===== src/rtl/pipe_ctrl_pkg.sv =====
// Shared types and constants for the pipeline stall/flush scheduler.
// Bit indices address the stall/flush vectors: PC, IF/ID, ID/EXE, EXE/MEM, MEM/WB.
package pipe_ctrl_pkg;

  localparam int STALL_W    = 5;
  localparam int REG_ADDR_W = 5;

  localparam int STALL_PC     = 0;
  localparam int STALL_IFID   = 1;
  localparam int STALL_IDEXE  = 2;
  localparam int STALL_EXEMEM = 3;
  localparam int STALL_MEMWB  = 4;

  localparam logic [STALL_W-1:0] HOLD_MEM = 5'b01111;
  localparam logic [STALL_W-1:0] HOLD_DIV = 5'b00111;
  localparam logic [STALL_W-1:0] HOLD_LU  = 5'b00011;

  typedef enum logic {
    ST_IDLE     = 1'b0,
    ST_DIV_BUSY = 1'b1
  } pc_state_t;

  function automatic logic [STALL_W-1:0] bubble_at(input int idx);
    logic [STALL_W-1:0] m;
    m = '0;
    m[idx] = 1'b1;
    return m;
  endfunction

endpackage


===== src/rtl/pipe_ctrl_hazard_detect.sv =====
// Load-use hazard compare: a load in EXE whose rd is read by the instruction in ID.
// x0 is hard-wired zero and never creates a dependency.
module pipe_ctrl_hazard_detect
  import pipe_ctrl_pkg::*;
(
  input  logic                  reg1_re,
  input  logic [REG_ADDR_W-1:0] reg1_raddr,
  input  logic                  reg2_re,
  input  logic [REG_ADDR_W-1:0] reg2_raddr,
  input  logic                  is_load,
  input  logic                  reg_we,
  input  logic [REG_ADDR_W-1:0] reg_waddr,
  output logic                  load_use
);

  logic rs1_hit;
  logic rs2_hit;

  assign rs1_hit  = reg1_re & (reg1_raddr == reg_waddr);
  assign rs2_hit  = reg2_re & (reg2_raddr == reg_waddr);
  assign load_use = is_load & reg_we & (reg_waddr != '0) & (rs1_hit | rs2_hit);

endmodule


===== src/rtl/pipe_ctrl.sv =====
// Central stall/flush scheduler for the 5-stage core: load-use, divider sequencing
// with timeout, memory-bus stalls and branch redirects, plus a stall-cycle counter.
module pipe_ctrl #(
  parameter int DIV_TIMEOUT = 64,
  parameter int CNT_WIDTH   = 32
) (
  input  logic                 clk_i,
  input  logic                 rst_n_i,
  input  logic                 id_reg1_re_i,
  input  logic [4:0]           id_reg1_raddr_i,
  input  logic                 id_reg2_re_i,
  input  logic [4:0]           id_reg2_raddr_i,
  input  logic                 exe_is_load_i,
  input  logic                 exe_reg_we_i,
  input  logic [4:0]           exe_reg_waddr_i,
  input  logic                 exe_div_req_i,
  input  logic                 div_done_i,
  input  logic                 mem_stall_req_i,
  input  logic                 exe_jump_i,
  input  logic [31:0]          exe_jump_addr_i,
  output logic [4:0]           stall_o,
  output logic [4:0]           flush_o,
  output logic                 pc_redirect_o,
  output logic [31:0]          pc_redirect_addr_o,
  output logic                 div_start_o,
  output logic                 div_err_o,
  output logic [CNT_WIDTH-1:0] stall_cnt_o
);

  import pipe_ctrl_pkg::*;

  localparam int            TW       = $clog2(DIV_TIMEOUT);
  localparam logic [TW-1:0] TMO_LAST = TW'(DIV_TIMEOUT - 2);

  pc_state_t     state;
  logic [TW-1:0] timer;
  logic          load_use;

  function automatic logic [CNT_WIDTH-1:0] sat_inc(input logic [CNT_WIDTH-1:0] v);
    return (&v) ? v : v + {{(CNT_WIDTH-1){1'b0}}, 1'b1};
  endfunction

  pipe_ctrl_hazard_detect u_hazard (
    .reg1_re    (id_reg1_re_i),
    .reg1_raddr (id_reg1_raddr_i),
    .reg2_re    (id_reg2_re_i),
    .reg2_raddr (id_reg2_raddr_i),
    .is_load    (exe_is_load_i),
    .reg_we     (exe_reg_we_i),
    .reg_waddr  (exe_reg_waddr_i),
    .load_use   (load_use)
  );

  // Output priority: mem stall > divider busy > jump > divider launch > load-use.
  // Reset forces every control low, even mid-divide.
  always_comb begin
    stall_o       = '0;
    flush_o       = '0;
    pc_redirect_o = 1'b0;
    div_start_o   = 1'b0;
    if (rst_n_i) begin
      if (mem_stall_req_i) begin
        stall_o = HOLD_MEM;
        flush_o = bubble_at(STALL_MEMWB);
      end else if (state == ST_DIV_BUSY) begin
        if (!div_done_i) begin
          stall_o = HOLD_DIV;
          flush_o = bubble_at(STALL_EXEMEM);
        end
      end else if (exe_jump_i) begin
        pc_redirect_o = 1'b1;
        flush_o       = bubble_at(STALL_IFID) | bubble_at(STALL_IDEXE);
      end else if (exe_div_req_i) begin
        div_start_o = 1'b1;
        stall_o     = HOLD_DIV;
        flush_o     = bubble_at(STALL_EXEMEM);
      end else if (load_use) begin
        stall_o = HOLD_LU;
        flush_o = bubble_at(STALL_IDEXE);
      end
    end
  end

  assign pc_redirect_addr_o = pc_redirect_o ? exe_jump_addr_i : 32'h0;

  // Divider FSM: timer keeps counting through mem stalls; a timeout abandons the
  // divide and leaves a sticky error since EXE commits a stale result.
  always_ff @(posedge clk_i or negedge rst_n_i) begin
    if (!rst_n_i) begin
      state     <= ST_IDLE;
      timer     <= '0;
      div_err_o <= 1'b0;
    end else begin
      case (state)
        ST_IDLE: begin
          if (div_start_o) begin
            state <= ST_DIV_BUSY;
            timer <= '0;
          end
        end
        ST_DIV_BUSY: begin
          if (div_done_i) begin
            state <= ST_IDLE;
          end else if (timer == TMO_LAST) begin
            state     <= ST_IDLE;
            div_err_o <= 1'b1;
          end else begin
            timer <= timer + TW'(1);
          end
        end
        default: state <= ST_IDLE;
      endcase
    end
  end

  always_ff @(posedge clk_i or negedge rst_n_i) begin
    if (!rst_n_i) begin
      stall_cnt_o <= '0;
    end else if (stall_o[STALL_PC]) begin
      stall_cnt_o <= sat_inc(stall_cnt_o);
    end
  end

endmodule

===== config.mk =====
export PLATFORM = asap7
export DESIGN_NAME = pipe_ctrl
export DESIGN_NICKNAME = d
export VERILOG_FILES = /design/src/rtl/pipe_ctrl_pkg.sv /design/src/rtl/pipe_ctrl_hazard_detect.sv /design/src/rtl/pipe_ctrl.sv
export SDC_FILE = /design/constraint.sdc
export NUM_CORES = 1
export LEC_CHECK = 0
export ABC_AREA = 1
export BUFFER_PORTS_ARGS = -buffer_cell BUFx2_ASAP7_75t_R
export CAP_MARGIN = 20
export CORE_ASPECT_RATIO = 0.7
export CORE_MARGIN = 1
export CORE_UTILIZATION = 25
export CORNER = TC
export DETAILED_ROUTE_END_ITERATION = 8
export GPL_TIMING_DRIVEN = 0
export PLACE_DENSITY_LB_ADDON = 0.3
export SETUP_SLACK_MARGIN = 15.0
export SYNTH_ARGS = -nofsm -noshare
export SYNTH_HDL_FRONTEND = slang
export SYNTH_SLANG_ARGS = --single-unit

===== constraint.sdc =====
# times in ps, capacitances in fF
create_clock -name clk_i -period 610 [get_ports clk_i]
set_input_delay 0 -clock clk_i [delete_from_list [all_inputs] [get_ports clk_i]]
set_output_delay 0 -clock clk_i [all_outputs]
set_load 5 [all_outputs]

# --- Word level (Yosys, flattened, before mapping) ---
# Cells that the tools add are included.
totals:
  ff_bits: 40
  inputBits: 57
  output_inout_bits: 77
op_classes:
  addsub: 2
  eq_ne: 6
  muxes: 32
  bitwise: 9
  n_reduce_logical: 5
op_table:
  columns: ["cell", "count"]
  rows:
  - ["$add 32x1->32 const B", 1]
  - ["$mux 32", 1]
  - ["$reduce_and 32->1", 1]
  - ["$mux 5", 6]
  - ["$mux 6", 3]
  - ["$mux 1", 12]
  - ["$mux 3", 4]
  - ["$mux 4", 3]
  - ["$pmux 6 s2", 1]
  - ["$eq 5x5->1", 2]
  - ["$add 6x1->6 const B", 1]
  - ["$eq 6x6->1 const B", 1]
  - ["$ne 2x2->1 const B", 3]
  - ["$reduce_and 3->1", 2]
  - ["$and 1x1->1", 5]
  - ["$reduce_bool 5->1", 1]
  - ["$not 1->1", 3]
  - ["$mux 2", 1]
  - ["$pmux 1 s2", 1]
  - ["$reduce_and 2->1", 1]
  - ["$or 1x1->1", 1]

# --- Logic depth before layout (Yosys ltp) ---
# Gate-level depths: netlist of the first run.
depth:
  word_depth: 11
  mapped_depth: 11
  depth_no_buf: 9

# --- Hierarchy ---
# Synthesis of the first run repeated with hierarchy kept, for this count alone.
unflattened:
  hier_cells: 448
  hier_area_um2: 54.383
by_module_without_submodules:
  columns: ["mod", "instances", "cells_each", "area_each_um2", "seq_area_each_um2"]
  rows:
  - ["pipe_ctrl", 1, 423, 51.205, 15.163]
  - ["pipe_ctrl_hazard_detect", 1, 25, 3.178, 0.000]

# --- Worst setup path after synthesis of the first run ---
# No wires, ideal clock.
synth_path:
  kind: "reg2reg"
  from: "register stall_cnt_o[0]"
  to: "register stall_cnt_o[0]"
  setup_time_ps: 22.8
  arrival_time_ps: 277.7
  required_time_ps: 587.2
  path_slack_ps: 309.5
  stages_incl_launch_ff: 10
  synth_period_minus_slack_ps: 300.5
  path_cell_list: "DFFASRHQNx1 -> NOR2x2 -> NAND2x2 -> NOR3x2 -> NAND3x2 -> NOR3x2 -> INVx3 -> BUFx6f -> AOI21x1 -> NOR2x1"
synth_between:
  elab_chain_cells: 3
synth_rtl:
  columns: ["element", "line", "rtl"]
  rows:
  - ["from (decl)", "pipe_ctrl.sv:27", "output logic [CNT_WIDTH-1:0] stall_cnt_o"]
  - ["from (signal assigned)", "pipe_ctrl.sv:120", "stall_cnt_o <= sat_inc(stall_cnt_o);"]
  - ["parallel branches: the longest is 3 deep, another holds $add 32x1->32", null, null]
# Several ways; the timed one is not identified.
# A chain may end at the register's enable or synchronous reset.

# --- Final worst setup path of the first run ---
layout_path:
  from: "input rst_n_i"
  to: "output stall_o[1]"
layout_between:
  elab_chain_cells: 1
layout_rtl:
  columns: ["element", "line", "rtl"]
  rows:
  - ["from (decl)", "pipe_ctrl.sv:8", "input logic rst_n_i,"]
  - ["$mux 5", "pipe_ctrl.sv:61", "if (rst_n_i) begin"]
  - ["to (decl)", "pipe_ctrl.sv:21", "output logic [4:0] stall_o,"]
# No other way between the ends.

==> results of run 1 <==
-- sequential cells by signal (all words and copies together) (netlist names) --
register     flops
stall_cnt_o     32
timer            6
div_err_o        1
state            1
-- layer usage --
layer / vias to the layer above / share of wire (%) / routed length (microns)
M1: 1652 / - / -
M2: 2196 / 41 / 537
M3: 251 / 44 / 572
M4: 69 / 11 / 145
M5: 0 / 3.5 / 46
M6: 0 / 0 / 0
M7: - / 0 / 0
-- report_power, final --
part | leakage, nW | switching (mW) | total [mW] | internal [mW]
clock | 0.972 | 0.0264 | 0.0500 | 0.0235
sequential | 7.25 | 0.0266 | 0.128 | 0.102
combinational | 51.0 | 0.190 | 0.307 | 0.117
total | 59.2 | 0.243 | 0.486 | 0.243
-- what timing repair did --
action | 4_1_cts | 5_1_grt
endpoints found under the hold margin | 42 | 0
setup buffers | 0 | 0
hold buffers | 7 | 0
-- cells in the mapped netlist, types with 2 or more instances --
cell type     n
AOI22x1       3
OA21x2        3
XOR2x2       20
NAND2x1      28
NOR2x1       61
INVx3         2
XNOR2x2       6
NAND2x2       4
BUFx12f       5
AND2x2       40
BUFx6f        5
AOI21x1      33
NOR3x2       12
AO21x1       11
AND3x1       13
OAI21x1      20
OR3x1         7
NAND3x1       8
BUFx2         9
NOR2x2       13
DFFASRHQNx1  40
INVx1        61
NOR3x1       14
-- stage by stage --
step           setup WS, ps  hold WS [ps]
2_1_floorplan           309         -21.2
3_3_place_gp            276          28.3
3_5_place_dp            267          28.0
4_1_cts                 259          8.38
5_1_grt                 238          8.61
6_report                258          8.56
-- logic make-up after synthesis --
kind of cell	count (synthesis)
buffers and inverters	85
and+or+nand+nor	204
xor gates and xnor gates	26
other	2
DFF	40
AOI/OAI and AO/OA	72
-- path summary, 6_finish.rpt --
path,slack (ps),to,start,cells after the start
setup / recovery,258,stall_o[1],rst_n_i,13
hold / removal,9,timer[4]$_DFFE_PN0P_,div_done_i,5
setup reg to reg,283,stall_cnt_o[5]$_DFFE_PN0P_,stall_cnt_o[0]$_DFFE_PN0P_,9
hold reg to reg,55,div_err_o$_DFFE_PN0P_,div_err_o$_DFFE_PN0P_,1
max in group asynchronous,506,stall_cnt_o[13]$_DFFE_PN0P_,rst_n_i,5
min in group asynchronous,9,stall_cnt_o[31]$_DFFE_PN0P_,rst_n_i,4
-- cells in the final DEF, fill, tap and decap left out, types with 12 or more instances in the layout --
cell type / count
BUFx2: 148
NOR3x1: 14
AOI21x1: 33
OAI21x1: 20
AND2x2: 40
NOR2x1: 61
XOR2x2: 20
NOR3x2: 12
AND3x1: 13
INVx1: 61
DFFASRHQNx1: 40
NAND2x1: 28
NOR2x2: 13
TIEHIx1: 40
-- critical path, stage by stage --
cell and delay [ps]:
BUFx2 13, BUFx2 16, BUFx2 16, BUFx2 65, INVx1 26, NOR2x1 24, OA21x2 31, NOR2x2 15
OAI21x1 13, BUFx4f 31, BUFx6f 29, BUFx2 22, BUFx2 26
-- layout make-up --
class                   instances  area [sq um]  share of cell area [%]
plain buffers                  21          2.90                    4.04
clock buffers                   8         0.831                    1.16
inverters                      64          2.87                    4.00
multi-input cells             302          35.5                    49.5
flip-flops and latches         40          15.2                    21.1
well taps                      92          2.68                    3.74
tie cells                      42          1.84                    2.56
repair buffers                137          9.99                    13.9
==> flow_metrics.tcl, run 1 <==
set metrics [dict create \
    status "complete, no violations" \
    use_m2_pct 12.8 \
    min_period_ps 352 \
    rows 46 \
    power.leakage_nw 59.2 \
    drtPass1Iterations 3 \
    dpl-instance-area_sq_um 70.4 \
    cts_tree "built" \
    numCtsBuffers 5 \
    antenna_cells 0 \
    crit_arrival_ps 352 \
    synth-adder-area-share_pct 0 \
    port-buffer-count 130 \
    worstSetupStartpointType "primary input" \
    die_w_microns 20.0 \
    cp-end-kind "primary output" \
    max_slew.worst_pin.slew_ps 154 \
    rsz0062_at_grt "false" \
    ios 134 \
    maxSlewViolCount 0 \
    syn_to_final_growth_pct 27.0 \
    hp-class "primary input to flop" \
    routed_wirelength_microns 1300 \
    synth_comb_area_leader "simple AND/OR/NAND/NOR gates" \
    cts.path.max_buffers 2 \
    drtIter0Drc 52 \
    drc_errors 0 \
    vias 4168 \
    power_density_nw_per_um2 6770 \
    grt_pass1_wl_microns 2130 \
    yosysTopAreaCell "DFFASRHQNx1" \
    htree_levels 2 \
    vias_per_cell 5.90 \
    cts.clk_slew.worst_paths_ps 23 \
    tns_ps 0 \
    cts.sinks 40 \
    synth_xor_area_share_pct 7.38 \
    synth_area_leaders "DFFASRHQNx1 (27%), NOR2x1 (9.4%), AOI21x1 (6.8%)" \
    finClkSkew_ps 4.07 \
    gp_congestion 0.541 \
    fp.dieArea_sq_um 291 \
    synth_area_sq_um 56.5 \
    layout-drive-gt1-share_pct 44.0 \
    fin_cells 706 \
    synth_top_flop_cell "DFFASRHQNx1" \
    synth-compound-area-share_pct 14.4 \
    cts_resized 0 \
    die_h_microns 14.6 \
    antenna_left 0 \
    m3_usage_pct 10.3 \
    start_util_pct 25.4 \
    clock_latency_ps 58 \
    setup_viol 0 \
    synth_area_per_cell_sq_um 0.132 \
    grtUsageTotal_pct 5.62 \
    dp_hpwl_microns 1070 \
    ys_seq_area_share_pct 26.8 \
    root_buffer "BUFx4" \
    critical_path_required_ps 610 \
    fillers 1063 \
    final_util_pct 32.2 \
    grt-ovfl-total 0 \
    cp_max_fo 31 \
    core-area_sq_um 223 \
    synthArstFlopShare_pct 100 \
    syn_inst 429 \
    slew-limit-headroom_pct 51.9 \
    grt_start_max_net_pins 32 \
    synth.top_cell.area_share_pct 26.8 \
    path_class "primary input to primary output" \
    hold_viol 0 \
    fmax_ghz 2.84 \
    wl_per_cell_microns 1.84 \
    synthDistinctLibCells 34 \
    dp_cells 691 \
    finalPower_mw 0.486 \
    synth-simple-area-share_pct 41.0 \
    grt_pass1_vias 4252 \
    grtUsagem4_pct 2.99 \
    busiest_layer "M2" \
    ys_ff_latch 40 \
    cap_violations 0 \
    ir_drop_mv 1.73 \
    fin_area_sq_um 71.8 \
    min_period_over_period_pct 57.7 \
    yosys_warnings 1 \
    nNetsFinal 670 \
]
No activity file was read; power rests on OpenSTA's default activity.
==> inputs of run 2 (changes only) <==
==> constraint.sdc (replaced) <==
# times in ps, capacitances in fF
create_clock -name clk_i -period 320 [get_ports clk_i]
set_input_delay 0 -clock clk_i [delete_from_list [all_inputs] [get_ports clk_i]]
set_output_delay 0 -clock clk_i [all_outputs]
set_load 5 [all_outputs]
==> flow_metrics.tcl, run 2 (synthesis results as in run 1) <==
set metrics [dict create \
    drc_errors 0 \
    top_regs "stall_cnt_o: 32 flops, timer: 6 flops" \
    gp_congestion 0.541 \
    finClkSkew_ps 3.57 \
    core-area_sq_um 223 \
    hold_viol 0 \
    grt_pass1_vias 4332 \
    syn_to_final_growth_pct 33.0 \
    ir_drop_mv 3.40 \
    pwr-share-clk_pct 9.7 \
    use_m2_pct 13.3 \
    dp_hpwl_microns 1070 \
    crit_chain "BUFx6f > AND3x1 > OA21x2 > NOR2x2 > OAI21x1 > BUFx6f > BUFx12f > BUFx6f > BUFx6f" \
    power.leakage_nw 64.6 \
    busiest_layer "M2" \
    wl_per_cell_microns 1.84 \
    setup_viol 0 \
    die_h_microns 14.6 \
    dp_cells 691 \
    path_common_cell "BUFx6f" \
    status "complete, no violations" \
    vias_per_cell 5.90 \
    maxSlewViolCount 0 \
    antenna_left 0 \
    crit_family "buffers and inverters" \
    numCtsBuffers 5 \
    htree_levels 2 \
    tns_ps 0 \
    clock_latency_ps 57 \
    cts.path.max_buffers 2 \
    min_period_ps 299 \
    switchingPower_mw 0.482 \
    final_common_cell "BUFx2" \
    cts.sinks 40 \
    max_slew.worst_pin.slew_ps 194 \
    power_density_nw_per_um2 13100 \
    path_class "flop to primary output" \
    cap_violations 0 \
    dpl-instance-area_sq_um 70.4 \
    crit_buf_inv 5 \
    grt_pass1_wl_microns 2180 \
    grt-ovfl-total 0 \
    seqPwrFrac_pct 24.4 \
    m3_usage_pct 10.6 \
    critical_path_required_ps 320 \
    grtUsageTotal_pct 5.77 \
    vias 4330 \
    worstSetupStartpointType "flop" \
    grtUsagem4_pct 3.00 \
    antenna_cells 0 \
    internal-power_mw 0.501 \
    slowest_delay_ps 62 \
    fillers 1059 \
    grt_start_max_net_pins 41 \
    swShare_pct 49.0 \
    rsz0062_at_grt "true" \
    rows 46 \
    min_period_over_period_pct 93.4 \
    root_buffer "BUFx4" \
    drtPass1Iterations 2 \
    nNetsFinal 698 \
    fin_cells 734 \
    die_w_microns 20.0 \
    layout-drive-gt1-share_pct 47.4 \
    cp-end-kind "primary output" \
    layout_common_cells "BUFx2 (143), INVx1 (61), NOR2x1 (57)" \
    finalPower_mw 0.983 \
    top_register "stall_cnt_o" \
    drtIter0Drc 52 \
    port-buffer-count 130 \
    crit_arrival_ps 299 \
    largest_reg_flops 32 \
    cp_max_fo 8 \
    routed_wirelength_microns 1350 \
    cts.clk_slew.worst_paths_ps 25 \
    hp-class "primary input to async pin" \
    fmax_ghz 3.35 \
    ios 134 \
    p_comb_share_pct 65.9 \
    slew-limit-headroom_pct 39.4 \
    start_util_pct 25.4 \
    cts_tree "built" \
    fin_area_sq_um 75.1 \
    crit_path_top_delay_cell "DFFASRHQNx1" \
    fp.dieArea_sq_um 291 \
]
run 2: changes by cell type in the layout (fill, tap and decap cells not counted), sizes merged:
| cell | delta |
|---|---|
| BUF | +28 |
run 2: area by class of cell:
| type | count | area (sq um) | area share (%) |
|---|---|---|---|
| Buffer | 21 | 3.12 | 4.15 |
| Clock buffer | 8 | 0.831 | 1.11 |
| Inverter | 64 | 2.87 | 3.82 |
| Multi-Input combinational cell | 302 | 35.9 | 47.8 |
| Sequential cell | 40 | 15.2 | 20.2 |
| Tap cell | 92 | 2.68 | 3.57 |
| Tie cell | 42 | 1.84 | 2.44 |
| Timing Repair Buffer | 165 | 12.7 | 16.9 |
run 2: final timing paths:
kind,from,end,depth (start not counted),slack (ps)
setup reg to reg,state$_DFF_PN0_,stall_cnt_o[12]$_DFFE_PN0P_,11,25
hold / removal,rst_n_i,stall_cnt_o[29]$_DFFE_PN0P_,2,1
hold reg to reg,div_err_o$_DFFE_PN0P_,div_err_o$_DFFE_PN0P_,1,56
max in group asynchronous,rst_n_i,state$_DFF_PN0_,2,273
min in group clk_i,div_done_i,timer[4]$_DFFE_PN0P_,5,5
setup / recovery,state$_DFF_PN0_,stall_o[1],9,21
run 2: routing by layer:
metal	vias up	part of all wire, %	wire length [microns]
M3	262	44	593
M4	69	12	156
M5	0	3.5	47
M6	0	0	0
M1	1706	-	-
M7	-	0	0
M2	2293	41	553
run 2: power groups by stage:
stage	Sequential [mW]	Combinational (mW)	Clock [mW]
2_1_floorplan	0.244	0.489	0
3_3_place_gp	0.249	0.585	0
3_5_place_dp	0.250	0.591	0
4_1_cts	0.239	0.623	0.0981
5_1_grt	0.243	0.682	0.102
6_report	0.239	0.648	0.0955
run 2: through the flow:
step	worst slack [ps]	util (%)	hold WS [ps]
finish	21.3	33.7	1.44
detailed placement	-22.6	31.6	28.0
CTS	12.8	32.9	4.13
global route	8.80	33.7	4.12
floorplan	19.5	-	-21.2
global placement	-13.7	31.6	28.3
run 2: timing repair:
action | CTS | global route
setup buffers | 15 | 15
setup endpoints to repair | 33 | 26
endpoints found under the hold margin | 42 | 0
pin swaps | 5 | 9
hold buffers | 4 | 0
cloned | 0 | 1
gates resized for setup | 6 | 11
==> inputs of run 3 (changes only) <==
--- a/config.mk
+++ b/config.mk
@@ -7,7 +7,6 @@
 export LEC_CHECK = 0
 export ABC_AREA = 1
 export BUFFER_PORTS_ARGS = -buffer_cell BUFx2_ASAP7_75t_R
-export CAP_MARGIN = 20
 export CORE_ASPECT_RATIO = 0.7
 export CORE_MARGIN = 1
 export CORE_UTILIZATION = 25
==> constraint.sdc (replaced) <==
# times in ps, capacitances in fF
create_clock -name clk_i -period 320 [get_ports clk_i]
set_input_delay 32 -clock clk_i [delete_from_list [all_inputs] [get_ports clk_i]]
set_output_delay 32 -clock clk_i [all_outputs]
set_load 5 [all_outputs]
==> flow_metrics.tcl, run 3 (synthesis results as in run 1) <==
set metrics [dict create \
    crit_chain "BUFx6f > AND3x1 > OA21x2 > NOR2x2 > OAI21x1 > BUFx6f > BUFx12f > BUFx6f > BUFx6f" \
    setup_viol 2 \
    fin_area_sq_um 75.5 \
    fillers 1066 \
    layout_common_cells "BUFx2 (136), INVx1 (61), NOR2x1 (57)" \
    drtPass1Iterations 3 \
    antenna_left 0 \
    cp_max_fo 8 \
    top_regs "stall_cnt_o: 32 flops, timer: 6 flops" \
    rsz0062_at_grt "true" \
    pwr-share-clk_pct 9.7 \
    power.leakage_nw 65.9 \
    swShare_pct 49.0 \
    port-buffer-count 130 \
    dpl-instance-area_sq_um 70.4 \
    fmax_ghz 3.02 \
    ios 134 \
    slowest_delay_ps 62 \
    rr_endpoint "stall_cnt_o[7]$_DFFE_PN0P_" \
    path_common_cell "BUFx6f" \
    hold_end "div_err_o$_DFFE_PN0P_" \
    largest_reg_flops 32 \
    numCtsBuffers 5 \
    cp-end-kind "primary output" \
    grt_start_max_net_pins 41 \
    wl_m2_microns 551 \
    worstSetupStartpointType "flop" \
    wl_per_cell_microns 1.84 \
    power_density_nw_per_um2 13000 \
    p_comb_share_pct 65.9 \
    vias_per_cell 5.89 \
    core-area_sq_um 223 \
    min_period_over_period_pct 103 \
    drtIter0Drc 55 \
    die_h_microns 14.6 \
    critical_path_required_ps 288 \
    grt-ovfl-total 0 \
    r2r-start "stall_cnt_o[12]$_DFFE_PN0P_" \
    die_w_microns 20.0 \
    register_area_sq_um 15.2 \
    cts.path.max_buffers 2 \
    reg2reg_depth 8 \
    antenna_cells 0 \
    hp-class "primary input to flop" \
    routed_wirelength_microns 1350 \
    start_util_pct 25.4 \
    final_common_cell "BUFx2" \
    pre_cts_ws_ps -75.9 \
    wl_m3_microns 593 \
    path_class "flop to primary output" \
    cts.clk_slew.worst_paths_ps 24 \
    hold_depth 4 \
    fp.dieArea_sq_um 291 \
    cts.sinks 40 \
    top_register "stall_cnt_o" \
    hold_viol 0 \
    grt_pass1_vias 4327 \
    root_buffer "BUFx4" \
    tns_ps -14.0 \
    setup_slack_ps -10.7 \
    finClkSkew_ps 3.64 \
    dp_hpwl_microns 1070 \
    rows 46 \
    layout-drive-gt1-share_pct 47.4 \
    clock_latency_ps 57 \
    final_util_pct 33.9 \
    slew-limit-headroom_pct 38.9 \
    min_period_ps 331 \
    crit_path_top_delay_cell "DFFASRHQNx1" \
    seqPwrFrac_pct 24.3 \
    vias 4317 \
    status "finished, violations left" \
    wl_m4_microns 158 \
    cap_violations 0 \
    gp_congestion 0.541 \
    drc_errors 0 \
    hold-worst-slack_ps 14.7 \
    htree_levels 2 \
    hold_start "div_done_i" \
    max_slew.worst_pin.slew_ps 195 \
    maxSlewViolCount 0 \
    ir_drop_mv 3.41 \
    r2r_slack_ps 23 \
    cts_tree "built" \
    crit_arrival_ps 299 \
    grtUsageTotal_pct 5.77 \
    internal-power_mw 0.502 \
    switchingPower_mw 0.482 \
    multi_input_area_sq_um 35.9 \
    nNetsFinal 697 \
    syn_to_final_growth_pct 33.7 \
    violations "setup timing" \
    grt_pass1_wl_microns 2180 \
]
==> run 3: repair_timing <==
action | CTS | global route
endpoints found under the setup margin | 68 | 58
resized for setup | 15 | 16
pin swaps | 4 | 9
gates cloned | 0 | 1
hold buffers | 2 | 0
setup buffers | 15 | 16
endpoints found under the hold margin | 41 | 0
==> run 3: metrics by stage <==
| stage | instances | power, mW |
|---|---|---|
| 3_3_place_gp | 691 | 0.834 |
| 4_1_cts | 716 | 0.961 |
| 5_1_grt | 733 | 1.03 |
| 2_1_floorplan | 469 | 0.733 |
| 6_report | 733 | 0.984 |
| 3_5_place_dp | 691 | 0.841 |
==> run 3: critical path: cells and delay by family, from the launching register on <==
family	cells	cell delay, ps
buffers and inverters	5	100
flip-flops	1	62
AO/OA/AOI/OAI	2	44
AND/OR/NAND/NOR	2	32
==> run 3: area by class of cell <==
cell class / count / area share [%]
Inverter: 64 / 3.82
Buffer: 21 / 4.61
Timing Repair Buffer: 164 / 16.8
Clock buffer: 8 / 1.10
Tie cell: 42 / 2.43
Multi-Input combinational cell: 302 / 47.6
Sequential cell: 40 / 20.1
Tap cell: 92 / 3.55
==> run 3: worst max path at each step <==
stage / depth (start not counted) / endpoint / start
6_report: 9 / stall_o[1] / state$_DFF_PN0_
5_1_grt: 9 / stall_o[1] / state$_DFF_PN0_
4_1_cts: 9 / stall_o[1] / state$_DFF_PN0_
3_5_place_dp: 10 / stall_o[1] / rst_n_i
3_3_place_gp: 10 / stall_o[1] / rst_n_i
2_1_floorplan: 9 / stall_cnt_o[0]$_DFFE_PN0P_ / stall_cnt_o[0]$_DFFE_PN0P_
==> run 3: power by group through the flow <==
stage / Combinational [mW] / Clock [mW] / Sequential [mW]
finish: 0.649 / 0.0957 / 0.239
detailed placement: 0.591 / 0 / 0.250
CTS: 0.624 / 0.0981 / 0.239
global placement: 0.585 / 0 / 0.249
floorplan: 0.489 / 0 / 0.244
global route: 0.683 / 0.102 / 0.243
==> run 3: per-layer routing <==
layer / up-vias / track usage (%) / part of all wire [%]
M3: 264 / 10.6 / 44
M7: - / 0 / 0
M4: 69 / 3.00 / 12
M6: 0 / 0 / 0
M5: 0 / 1.33 / 3.4
M1: 1704 / - / -
M2: 2280 / 13.3 / 41
